**src/rtl/reg_bank.sv**
```systemverilog
`default_nettype none
// ============================================================================
// Module   : reg_bank
// Purpose  : Rissy register bank with write-first registered read ports and
//            the program counter held in the top register.
// Revision : 1.0
// ============================================================================
module reg_bank #(
    parameter int              DW      = 16,
    parameter int              AW      = 3,
    parameter logic [DW-1:0]   PC_RST  = 16'hFFFE,
    parameter int              PC_STEP = 2,
    parameter int              ZERO_R0 = 0
) (
    input  logic          clk,
    input  logic          rst,
    input  logic          w_en,
    input  logic [AW-1:0] write_add,
    input  logic [DW-1:0] write_data,
    input  logic          pc_inc,
    input  logic          pc_load,
    input  logic [DW-1:0] pc_target,
    input  logic [AW-1:0] RA_add,
    input  logic [AW-1:0] RB_add,
    output logic [DW-1:0] data_a,
    output logic [DW-1:0] data_b,
    output logic [DW-1:0] address
);

    localparam int            c_NREG    = 2 ** AW;
    localparam logic [AW-1:0] c_PC_IDX  = '1;
    localparam logic [DW-1:0] c_PC_STEP = DW'(PC_STEP);

    logic [DW-1:0] r_regs [c_NREG];
    logic [DW-1:0] w_next [c_NREG];
    logic [DW-1:0] r_data_a;
    logic [DW-1:0] r_data_b;
    logic [DW-1:0] r_address;
    logic          w_gp_write;

    // A write aimed at the PC index is handled by the PC priority chain below.
    assign w_gp_write = w_en && (write_add != c_PC_IDX)
                        && !((ZERO_R0 != 0) && (write_add == '0));

    always_comb begin
        for (int i = 0; i < c_NREG; i++) begin
            w_next[i] = r_regs[i];
        end
        if (w_gp_write) begin
            w_next[write_add] = write_data;
        end
        if (pc_load) begin
            w_next[c_PC_IDX] = pc_target;
        end else if (w_en && (write_add == c_PC_IDX)) begin
            w_next[c_PC_IDX] = write_data;
        end else if (pc_inc) begin
            w_next[c_PC_IDX] = r_regs[c_PC_IDX] + c_PC_STEP;
        end
    end

    // Read ports and fetch address sample the next-state values (write-first).
    always_ff @(posedge clk) begin
        if (rst) begin
            for (int i = 0; i < c_NREG - 1; i++) begin
                r_regs[i] <= '0;
            end
            r_regs[c_PC_IDX] <= PC_RST;
            r_data_a         <= '0;
            r_data_b         <= '0;
            r_address        <= PC_RST;
        end else begin
            for (int i = 0; i < c_NREG; i++) begin
                r_regs[i] <= w_next[i];
            end
            r_data_a  <= w_next[RA_add];
            r_data_b  <= w_next[RB_add];
            r_address <= w_next[c_PC_IDX];
        end
    end

    assign data_a  = r_data_a;
    assign data_b  = r_data_b;
    assign address = r_address;

endmodule
`default_nettype wire

```
**config.mk**
```make
export PLATFORM = ihp-sg13g2
export DESIGN_NAME = reg_bank
export DESIGN_NICKNAME = d
export VERILOG_FILES = /design/src/rtl/reg_bank.sv
export SDC_FILE = /design/constraint.sdc
export NUM_CORES = 1
export LEC_CHECK = 0
export ABC_CLOCK_PERIOD_IN_PS = 1600
export BUFFER_PORTS_ARGS = -buffer_cell sg13g2_buf_4
export CAP_MARGIN = 20
export CORE_AREA = 18 18 200 203
export DETAILED_ROUTE_END_ITERATION = 12
export DIE_AREA = 0 0 218 221
export GPL_ROUTABILITY_DRIVEN = 1
export PLACE_DENSITY = 0.92
export REMOVE_ABC_BUFFERS = 1
export SLEW_MARGIN = 20
export SYNTH_ARGS = -nofsm -noshare
export SYNTH_HDL_FRONTEND = slang
export SYNTH_SLANG_ARGS = --single-unit
export TNS_END_PERCENT = 5
```
**constraint.sdc**
```tcl
create_clock -name clk -period 1.6 [get_ports clk]
set_input_delay 0.16 -clock clk [delete_from_list [all_inputs] [get_ports clk]]
set_output_delay 0.16 -clock clk [all_outputs]
set_load 0.03 [all_outputs]
```
==> results of run 1 <==
## what timing repair did
action | CTS | global route
resized for setup | 2 | 7
hold endpoints to repair | 15 | 1
setup buffers | 1 | 2
hold buffers | 7 | 1
pin swaps | 0 | 5
cloned | 0 | 0
setup endpoints to repair | 8 | 10
## power groups by stage
| stage | registers, mW | clock network [mW] | logic (mW) |
|---|---|---|---|
| finish | 5.63 | 4.36 | 1.42 |
| global route | 5.64 | 4.52 | 1.51 |
| CTS | 5.63 | 4.32 | 1.36 |
| global placement | 5.67 | 0 | 1.29 |
| floorplan | 5.74 | 0 | 0.548 |
| detailed placement | 5.67 | 0 | 1.32 |
## registers in the layout, summed over array words and instances (netlist names)
signal,flops
data_b,16
r_regs,112
data_a,16
address,16
## synth_stat cells
cell,n
dfrbpq_1,160
nor4_1,28
and4_1,5
or3_1,7
nand4_1,16
nand3_1,38
mux2_1,41
or2_1,7
a22oi_1,19
nor3_1,81
a221oi_1,57
a21oi_1,154
nand2_1,232
inv_1,34
xor2_1,8
xnor2_1,10
buf_8,2
buf_1,108
nor2b_1,12
tiehi,1
nor2b_2,1
and2_1,36
buf_4,5
o21ai_1,112
nor2_2,5
nor4_2,1
nand3b_1,8
nand2b_1,24
nand2_2,1
and3_1,7
nor3_2,2
a21o_1,9
mux4_1,4
or4_1,2
buf_2,45
nor2_1,96
## worst min-delay path by stage
stage | startpoint | end | cells after the start
after global placement | r_regs[0][61]$_SDFF_PP0_ | r_regs[0][61]$_SDFF_PP0_ | 2
after floorplan | rst | r_regs[0][0]$_SDFF_PP0_ | 1
final | pc_target[15] | address[15]$_SDFF_PP1_ | 3
after CTS | pc_target[15] | address[15]$_SDFF_PP1_ | 3
after global routing | write_data[7] | r_regs[1][23]$_SDFF_PP0_ | 3
after detailed placement | r_regs[1][45]$_SDFF_PP0_ | r_regs[1][45]$_SDFF_PP0_ | 2
## logic make-up (layout without fill, tap and decap cells)
family | Yosys count | in the layout | share of synthesized area
compound gates | 351 | 351 | 0.185
xor+xnor | 18 | 18 | 0.0136
buf+inv | 194 | 432 | 0.0778
flops | 160 | 160 | 0.408
mux | 45 | 45 | 0.0466
other cells | 1 | 160 | 0.000377
simple gates | 609 | 609 | 0.269
## per-layer routing
metal,part of all wire,up-vias
Metal2,0.41,5653
Metal3,0.40,1399
Metal1,-,5564
Metal5,0.020,-
Metal4,0.17,135
## worst register-to-register path, stage delays in order, from the launching register on
cell	delay [ns]
dfrbpq_2	0.22
nand4_1	0.20
buf_4	0.15
nor4_2	0.16
and3_1	0.16
xor2_1	0.14
buf_8	0.11
a21oi_1	0.08
a221oi_1	0.18
## area by class of cell
type	instances	area, um^2	area share
Sequential cell	160	7840	0.324
Timing Repair Buffer	349	3570	0.148
Multi-Input combinational cell	1023	9910	0.410
Clock buffer	49	1500	0.0622
Tie cell	160	1160	0.0480
Inverter	34	185	0.00765
## per-stage QoR
step | hold slack [ns] | power [mW] | cell area (um^2)
after floorplan | 0.213 | 6.28 | 19100
after global placement | 0.287 | 6.95 | 22500
after detailed placement | 0.293 | 6.99 | 22500
after CTS | 0.0000000555 | 11.3 | 24100
after global routing | 0.000660 | 11.7 | 24200
final | 0.0129 | 11.4 | 24200
==> reports/metrics.yaml, run 1 <==
detailed_routing:
  postRouteAntennaNets: 0
  num_vias: 12800
  firstDrtPassIters: 5
  viasPerCell: 7.18
  wl_metal4_um: 9730
  wl_per_cell_um: 33.0
  drt-metal2-wl_um: 24000
  wl_um: 58600
  drt-initial-drc-count: 1524
  routed-wl-metal3_um: 23600
  drc: 0
timing:
  layout_setup_ws_ns: 0.0485
  period_share: 0.970
  drv_slew: 0
  fin_crit_ns: 1.55
  setup_viol: 0
  finalSetupTns_ns: 0
  hold_viol_final: 0
  worst_pin_slew_ns: 0.372
  drv_fanout: 1
  fmax_ghz: 0.645
  rsz0062_at_grt: "true"
  fin_skew_ns: 0.00680
  maxSlewHeadroom: 0.851
synthesis:
  synthCells: 1378
  yosys.area.top_type: "dfrbpq_1"
  yosysSeqAreaShare: 0.408
  synth.distinct_cells: 36
  synth_top_area_frac: 0.408
  yosysWarnings: 1
  synth_area_leaders: "dfrbpq_1 41%, nand2_1 8.8%, a21oi_1 7.3%, o21ai_1 5.3%, a221oi_1 4.3%"
  synth_area_mm2: 0.0192
  synth_seq_cells: 160
  avgSynthCellArea_um2: 14.0
cells_and_area:
  fillers: 1412
  postLayoutCoreUtil: 0.734
  final_cell_count_no_fill: 1775
  n_antenna_cell: 0
  nets: 1823
  post_route_cells_drive_above_1_share: 0.125
  final_common_cell: "nand2_1"
  area_growth_pct: 25.7
  most-common-layout-cells: "232 x nand2_1, 184 x buf_1, 160 x tiehi"
global_route:
  grt_busiest_layer: "Metal2"
  grt_pass1_wl_um: 87300
  grt_antenna_before_repair: 0
  grtUsagemetal3: 0.234
  overflow: 0
  track_usage: 0.160
  metal2_usage: 0.385
  use_metal4: 0.0367
  grt_pass1_vias: 11900
  grt_max_degree: 17
power_and_ir_drop:
  clkPwrFrac: 0.382
  switchingPower_mw: 2.35
  sw_frac_of_total: 0.206
  power_frac_seq: 0.494
  p_per_area_mw_per_mm2: 472
  p_leak_nw: 724
  intPower_mw: 9.06
  share_comb_of_total_power: 0.124
  peakVddDrop_uv: 6560
floorplanning:
  die_w_um: 218
  chipHeight_um: 221
  rows: 48
  io-pin-count: 94
  dieArea_mm2: 0.0482
  tap_cells: 0
  initial_core_util: 0.584
  fp.coreArea_mm2: 0.0329
setup_path:
  path_depth: 8
  cp_slowest_cell: "dfrbpq_2"
  timing.rr.end: "data_b[13]$_SDFF_PP0_"
  cp-start-kind: "flip-flop"
  critical_path_arrival_ns: 1.77
  reg2reg_depth: 8
  reg2reg_slack_ns: 0.05
  timing.rr.start: "address[1]$_SDFF_PP1_"
  crit_start: "address[1]$_SDFF_PP1_"
  max_stage_delay_ns: 0.22
  cp_data_required_time_ns: 1.82
  crit_buf_inv: 2
  critPathKind: "flip-flop to flip-flop"
  cp-endpoint: "data_b[13]$_SDFF_PP0_"
  crit_chain: "nand4_1 -> buf_4 -> nor4_2 -> and3_1 -> xor2_1 -> buf_8 -> a21oi_1 -> a221oi_1"
  crit_path_max_fanout: 6
  end_kind: "flip-flop"
  crit_family: "simple AND/OR/NAND/NOR gates"
clock_network:
  numClockSinks: 160
  cts-root-buf: "buf_8"
  clk_latency_ns: 0.38
  htree_levels: 5
  cts_buffer_depth: 3
  cts_tree: "done"
  cts.clk_slew.worst_paths_ns: 0.03
  cts_buffers: 49
outcome:
  status: "finished with violations"
  violations: "max-fanout violations"
placed_design:
  gp_congestion: 0.593
  portBuffers: 93
  hpwl_um: 44200
  place_ws_ns: -0.114
  dpl.cell_count: 1715
min_path:
  hold_class: "input pin to flip-flop"
run:
  cap_violations: 0
(Power assumes the default switching activity.)
==> run 2, diff against run 1 <==
- RECOVER_POWER: not set -> 100
==> reports/metrics.yaml, run 2 (synthesized netlist as in run 1, its figures left out) <==
detailed_routing:
  drc: 0  # unchanged
  wl_per_cell_um: 33.0  # about the same
  num_vias: 12700  # -0.45%
  viasPerCell: 7.15  # -0.45%
  drt-metal2-wl_um: 23800  # -0.86%
  drt-initial-drc-count: 1579  # +3.6%
  wl_metal4_um: 9820  # +1.0%
  routed-wl-metal3_um: 23800  # +0.62%
  postRouteAntennaNets: 0  # unchanged
  wl_um: 58600  # about the same
  firstDrtPassIters: 5  # unchanged
setup_path:
  crit_chain: "nand4_1 -> buf_4 -> nor4_2 -> and3_1 -> xor2_1 -> buf_8 -> a21oi_1 -> a221oi_1"
  cp_data_required_time_ns: 1.81  # about the same
  max_stage_delay_ns: 0.22  # about the same
  critPathKind: "flip-flop to flip-flop"
  cp_slowest_cell: "dfrbpq_2"
  cp-start-kind: "flip-flop"
  crit_path_max_fanout: 6  # unchanged
  end_kind: "flip-flop"
  crit_start: "address[1]$_SDFF_PP1_"
  timing.rr.start: "address[1]$_SDFF_PP1_"
  critical_path_arrival_ns: 1.78  # about the same
placed_design:
  portBuffers: 93  # unchanged
  gp_congestion: 0.593  # unchanged
  dpl.cell_count: 1715  # unchanged
  hpwl_um: 44200  # unchanged
timing:
  rsz0062_at_grt: "true"
  hold_viol_final: 0  # unchanged
  period_share: 0.977  # +0.00720
  fin_crit_ns: 1.56  # +0.0115 ns
  setup_viol: 0  # unchanged
  hold_ws_ns: 0.0160  # +0.00311 ns
  maxSlewHeadroom: 0.851  # about the same
  drv_fanout: 1  # unchanged
  worst_pin_slew_ns: 0.374  # +0.00183 ns
  drv_slew: 0  # unchanged
  fmax_ghz: 0.640  # -0.74%
  fin_skew_ns: 0.00658  # -0.000217 ns
floorplanning:
  chipHeight_um: 221  # unchanged
  dieArea_mm2: 0.0482  # unchanged
  fp.coreArea_mm2: 0.0329  # unchanged
  rows: 48  # unchanged
  initial_core_util: 0.584  # unchanged
  io-pin-count: 94  # unchanged
  die_w_um: 218  # unchanged
  tap_cells: 0  # unchanged
global_route:
  grt_antenna_before_repair: 0  # unchanged
  grt_pass1_wl_um: 87300  # unchanged
  track_usage: 0.160  # unchanged
  grt_max_degree: 17  # unchanged
  grt_pass1_vias: 11900  # unchanged
  overflow: 0  # unchanged
run:
  cap_violations: 0  # unchanged
power_and_ir_drop:
  power_frac_seq: 0.496  # +0.002
  sw_frac_of_total: 0.206  # -0.000396
  peakVddDrop_uv: 6560  # about the same
  intPower_mw: 9.02  # -0.44%
  switchingPower_mw: 2.34  # -0.68%
  share_comb_of_total_power: 0.122  # -0.002
  power_mw: 11.4  # -0.49%
  p_leak_nw: 730  # +0.86%
  clkPwrFrac: 0.383  # about the same
  p_per_area_mw_per_mm2: 475  # +0.64%
cells_and_area:
  seqCellArea_mm2: 0.00784  # unchanged
  top_register: "r_regs"
  fillers: 1446  # +2.4%
  nets: 1823  # unchanged
  post_route_cells_drive_above_1_share: 0.104  # -0.0214
  most-common-layout-cells: "232 x nand2_1, 221 x buf_1, 160 x tiehi"
  multi_input_area_mm2: 0.00991  # about the same
  n_antenna_cell: 0  # unchanged
  largest_reg_flops: 112  # unchanged
  final_common_cell: "nand2_1"
  final_cell_count_no_fill: 1775  # unchanged
  area_growth_pct: 24.3
clock_network:
  cts_tree: "done"
  numClockSinks: 160  # unchanged
  cts_buffer_depth: 3  # unchanged
  cts_buffers: 49  # unchanged
  htree_levels: 5  # unchanged
  cts-root-buf: "buf_8"
  clk_latency_ns: 0.38  # about the same
  cts.clk_slew.worst_paths_ns: 0.03  # about the same
outcome:
  status: "finished with violations"
  violations: "max-fanout violations"
min_path:
  hold_class: "input pin to flip-flop"
  holdCritStartpoint: "pc_target[15]"
run 2: final cells by class:
type	instances	area share
Inverter	34	0.00774
Tie cell	160	0.0486
Timing Repair Buffer	349	0.138
Multi-Input combinational cell	1023	0.414
Sequential cell	160	0.328
Clock buffer	49	0.0629
run 2: power by group through the flow:
stage	registers, mW	clock network (mW)	logic [mW]
2_1_floorplan	5.74	0	0.548
3_3_place_gp	5.67	0	1.29
3_5_place_dp	5.67	0	1.32
4_1_cts	5.63	4.32	1.36
5_1_grt	5.64	4.52	1.47
6_report	5.63	4.35	1.38
run 2: layer usage:
| layer | up-vias | part of all wire | GRT usage |
|---|---|---|---|
| Metal4 | 114 | 0.17 | 0.0367 |
| Metal1 | 5569 | - | - |
| Metal2 | 5643 | 0.41 | 0.385 |
| Metal3 | 1367 | 0.41 | 0.234 |
| Metal5 | - | 0.020 | 0.00495 |
run 2: critical path: cells and delay by family (launching register included):
| family | cells | cell delay (ns) |
|---|---|---|
| XOR/XNOR | 1 | 0.14 |
| AO/OA/AOI/OAI | 2 | 0.27 |
| AND/OR/NAND/NOR | 3 | 0.51 |
| flip-flops | 1 | 0.22 |
| buffers and inverters | 2 | 0.26 |
run 2: per-stage QoR:
stage / setup slack [ns] / area, um^2 / util / TNS (ns)
2_1_floorplan: -0.244 / 19100 / - / -3.67
3_3_place_gp: -0.0413 / 22500 / 0.682 / -0.0865
3_5_place_dp: -0.114 / 22500 / 0.682 / -0.344
4_1_cts: -0.0319 / 24100 / 0.733 / -0.0399
5_1_grt: -0.0294 / 23900 / 0.726 / -0.0681
6_report: 0.0370 / 23900 / 0.726 / 0
run 2: worst paths after layout:
| check | endpoint | slack (ns) | cells after the start |
|---|---|---|---|
| max | data_b[13]$_SDFF_PP0_ | 0.04 | 8 |
| min reg2reg | r_regs[1][1]$_SDFF_PP0_ | 0.30 | 2 |
| max reg2reg | data_b[13]$_SDFF_PP0_ | 0.04 | 8 |
| min | address[15]$_SDFF_PP1_ | 0.02 | 3 |
run 2: what timing repair did:
| item | in CTS | in global routing |
|---|---|---|
| hold buffers | 7 | 1 |
| gates resized for setup | 2 | 7 |
| pin swaps | 0 | 5 |
| setup buffers | 1 | 2 |
| endpoints found under the hold margin | 15 | 1 |
| setup endpoints to repair | 8 | 10 |
==> run 3, diff against run 2 <==
--- a/config.mk
+++ b/config.mk
@@ -10,4 +10,5 @@
 export CAP_MARGIN = 20
 export CORE_AREA = 18 18 200 203
+export CTS_BUF_LIST = sg13g2_buf_8 sg13g2_buf_16
 export DETAILED_ROUTE_END_ITERATION = 12
 export DIE_AREA = 0 0 218 221
==> constraint.sdc (replaced) <==
create_clock -name clk -period 1.6 [get_ports clk]
set_input_delay 0.08 -clock clk [delete_from_list [all_inputs] [get_ports clk]]
set_output_delay 0.08 -clock clk [all_outputs]
set_load 0.03 [all_outputs]
==> reports/metrics.yaml, run 3 (synthesized netlist as in run 1, its figures left out) <==
detailed_routing:
  num_vias: 12700  # +0.13%
  drt-metal2-wl_um: 23900  # +0.18%
  drc: 0  # unchanged
  routed-wl-metal3_um: 24200  # +1.8%
  wl_per_cell_um: 33.5  # +1.4%
  viasPerCell: 7.17  # +0.30%
  wl_um: 59300  # +1.2%
  firstDrtPassIters: 5  # unchanged
  wl_metal4_um: 10400  # +5.9%
  postRouteAntennaNets: 0  # unchanged
  drt-initial-drc-count: 1600  # +1.3%
power_and_ir_drop:
  p_leak_nw: 737  # +0.93%
  power_mw: 11.4  # about the same
  intPower_mw: 8.99  # -0.32%
  power_frac_seq: 0.496  # about the same
  peakVddDrop_uv: 25700  # +290%
  switchingPower_mw: 2.37  # +1.2%
  p_per_area_mw_per_mm2: 480  # +1.0%
  share_comb_of_total_power: 0.120  # -0.002
  clkPwrFrac: 0.385  # +0.002
  sw_frac_of_total: 0.208  # +0.00249
timing:
  layout_setup_ws_ns: 0.0194  # -0.0176 ns
  drv_slew: 0  # unchanged
  hold_viol_final: 0  # unchanged
  setup_viol: 0  # unchanged
  drv_fanout: 1  # unchanged
  fin_crit_ns: 1.58  # +0.0176 ns
  period_share: 0.988  # +0.0110
  fmax_ghz: 0.633  # -1.1%
  maxSlewHeadroom: 0.832  # -0.0188
  worst_pin_slew_ns: 0.421  # +0.0472 ns
  fin_skew_ns: 0.00719  # +0.000609 ns
  rsz0062_at_grt: "true"
floorplanning:
  chipHeight_um: 221  # unchanged
  rows: 48  # unchanged
  initial_core_util: 0.584  # unchanged
  dieArea_mm2: 0.0482  # unchanged
  die_w_um: 218  # unchanged
  tap_cells: 0  # unchanged
  io-pin-count: 94  # unchanged
  fp.coreArea_mm2: 0.0329  # unchanged
cells_and_area:
  post_route_cells_drive_above_1_share: 0.0705  # -0.0331
  fillers: 1474  # +1.9%
  most-common-layout-cells: "256 x buf_1, 232 x nand2_1, 160 x dfrbpq_1, 160 x tiehi, 154 x a21oi_1"
  seqCellArea_mm2: 0.00784  # about the same
  top_register: "r_regs"
  multi_input_area_mm2: 0.00988  # -0.24%
  largest_reg_flops: 112  # unchanged
  postLayoutCoreUtil: 0.719  # -0.00750
  area_growth_pct: 23.0
  nets: 1820  # -0.16%
  n_antenna_cell: 0  # unchanged
  final_common_cell: "buf_1"
setup_path:
  cp_data_required_time_ns: 1.84  # +0.03 ns
  cp-start-kind: "flip-flop"
  end_kind: "flip-flop"
  crit_path_max_fanout: 6  # unchanged
  critical_path_arrival_ns: 1.82  # +0.04 ns
  critPathKind: "flip-flop to flip-flop"
  reg2reg_depth: 7  # -1
  timing.rr.start: "address[5]$_SDFF_PP1_"
  timing.rr.end: "data_a[13]$_SDFF_PP0_"
  reg2reg_slack_ns: 0.02  # -0.02 ns
placed_design:
  portBuffers: 93  # unchanged
  hpwl_um: 43900  # -0.82%
  place_ws_ns: -0.0546  # +0.0589 ns
  gp_congestion: 0.596  # +0.52%
clock_network:
  htree_levels: 5  # unchanged
  clk_latency_ns: 0.38  # about the same
  cts_buffers: 49  # unchanged
  cts_tree: "done"
  cts_buffer_depth: 3  # unchanged
  numClockSinks: 160  # unchanged
  cts-root-buf: "buf_8"
  cts.clk_slew.worst_paths_ns: 0.03  # about the same
global_route:
  overflow: 0  # unchanged
  grt_antenna_before_repair: 0  # unchanged
  grt_max_degree: 17  # unchanged
  track_usage: 0.161  # +0.00174
  grt_pass1_vias: 11900  # -0.042%
  grt_pass1_wl_um: 88100  # +0.89%
outcome:
  status: "finished with violations"
  violations: "max-fanout violations"
min_path:
  hold_class: "input pin to flip-flop"
  whs_endpoint: "address[5]$_SDFF_PP1_"
  holdPathStages: 3  # unchanged
  holdCritStartpoint: "pc_target[5]"
run:
  cap_violations: 0  # unchanged
==> run 3: cell types whose count changed in the layout (fill, tap and decap cells not counted) <==
cell / change
nor2_2: -3
buf_8: -10
dfrbpq_2: -3
buf_2: -27
dlygate4sd3_1: +13
buf_4: -14
dfrbpq_1: +3
buf_1: +35
nor4_2: -1
and4_2: -1
nor4_1: +1
nor2_1: +3
and4_1: +1
==> run 3: repair_timing <==
item,4_1_cts,5_1_grt
hold buffers,21,0
endpoints found under the hold margin,29,0
pin swaps,1,2
cloned,0,0
resized for setup,0,2
setup endpoints to repair,1,10
setup buffers,1,1
==> run 3: how the worst max path moves through the flow <==
| stage | from | end | slack, ns | depth (start not counted) |
|---|---|---|---|---|
| 6_report | address[5]$_SDFF_PP1_ | data_a[13]$_SDFF_PP0_ | 0.02 | 7 |
| 5_1_grt | address[5]$_SDFF_PP1_ | data_b[14]$_SDFF_PP0_ | -0.06 | 7 |
| 3_3_place_gp | write_add[2] | data_a[1]$_SDFF_PP0_ | -0.04 | 9 |
| 2_1_floorplan | write_add[0] | data_b[14]$_SDFF_PP0_ | -0.16 | 6 |
| 3_5_place_dp | write_add[2] | data_a[1]$_SDFF_PP0_ | -0.05 | 9 |
| 4_1_cts | address[3]$_SDFF_PP1_ | data_a[13]$_SDFF_PP0_ | 0.002 | 6 |
==> run 3: cell type report <==
| cell class | count | share of cell area |
|---|---|---|
| clock buffers | 49 | 0.0636 |
| multi-input cells | 1023 | 0.418 |
| inverters | 34 | 0.00782 |
| flip-flops and latches | 160 | 0.331 |
| tie cells | 160 | 0.0491 |
| repair buffers | 346 | 0.131 |
==> run 3: through the flow <==
step,hold slack (ns),setup TNS [ns],instances,instance area (um^2)
after floorplan,0.133,-1.68,1377,19100
after global placement,0.278,-0.0539,1700,22200
after detailed placement,0.285,-0.0833,1700,22200
after CTS,0.00369,0,1771,24100
after global routing,0.00165,-0.217,1772,23700
final,0.0273,0,1772,23700
==> run 3: power groups by stage <==
| stage | clock network (mW) | logic, mW | registers [mW] |
|---|---|---|---|
| final | 4.37 | 1.36 | 5.63 |
| after floorplan | 0 | 0.548 | 5.74 |
| after global placement | 0 | 1.27 | 5.67 |
| after detailed placement | 0 | 1.30 | 5.67 |
| after CTS | 4.33 | 1.36 | 5.63 |
| after global routing | 4.52 | 1.44 | 5.64 |
==> run 3: layer usage <==
layer	track usage	vias up	share of wire
Metal5	0.000718	-	0.014
Metal4	0.0437	121	0.18
Metal3	0.236	1429	0.41
Metal2	0.389	5603	0.40
Metal1	-	5557	-
==> run 3: worst max-delay path: stages, from the launching register on <==
cell and delay, ns:
dfrbpq_1 0.24, nand4_1 0.16, buf_4 0.13, nor4_2 0.17, and3_1 0.17, xor2_1 0.24
a221oi_1 0.16, a221oi_1 0.17
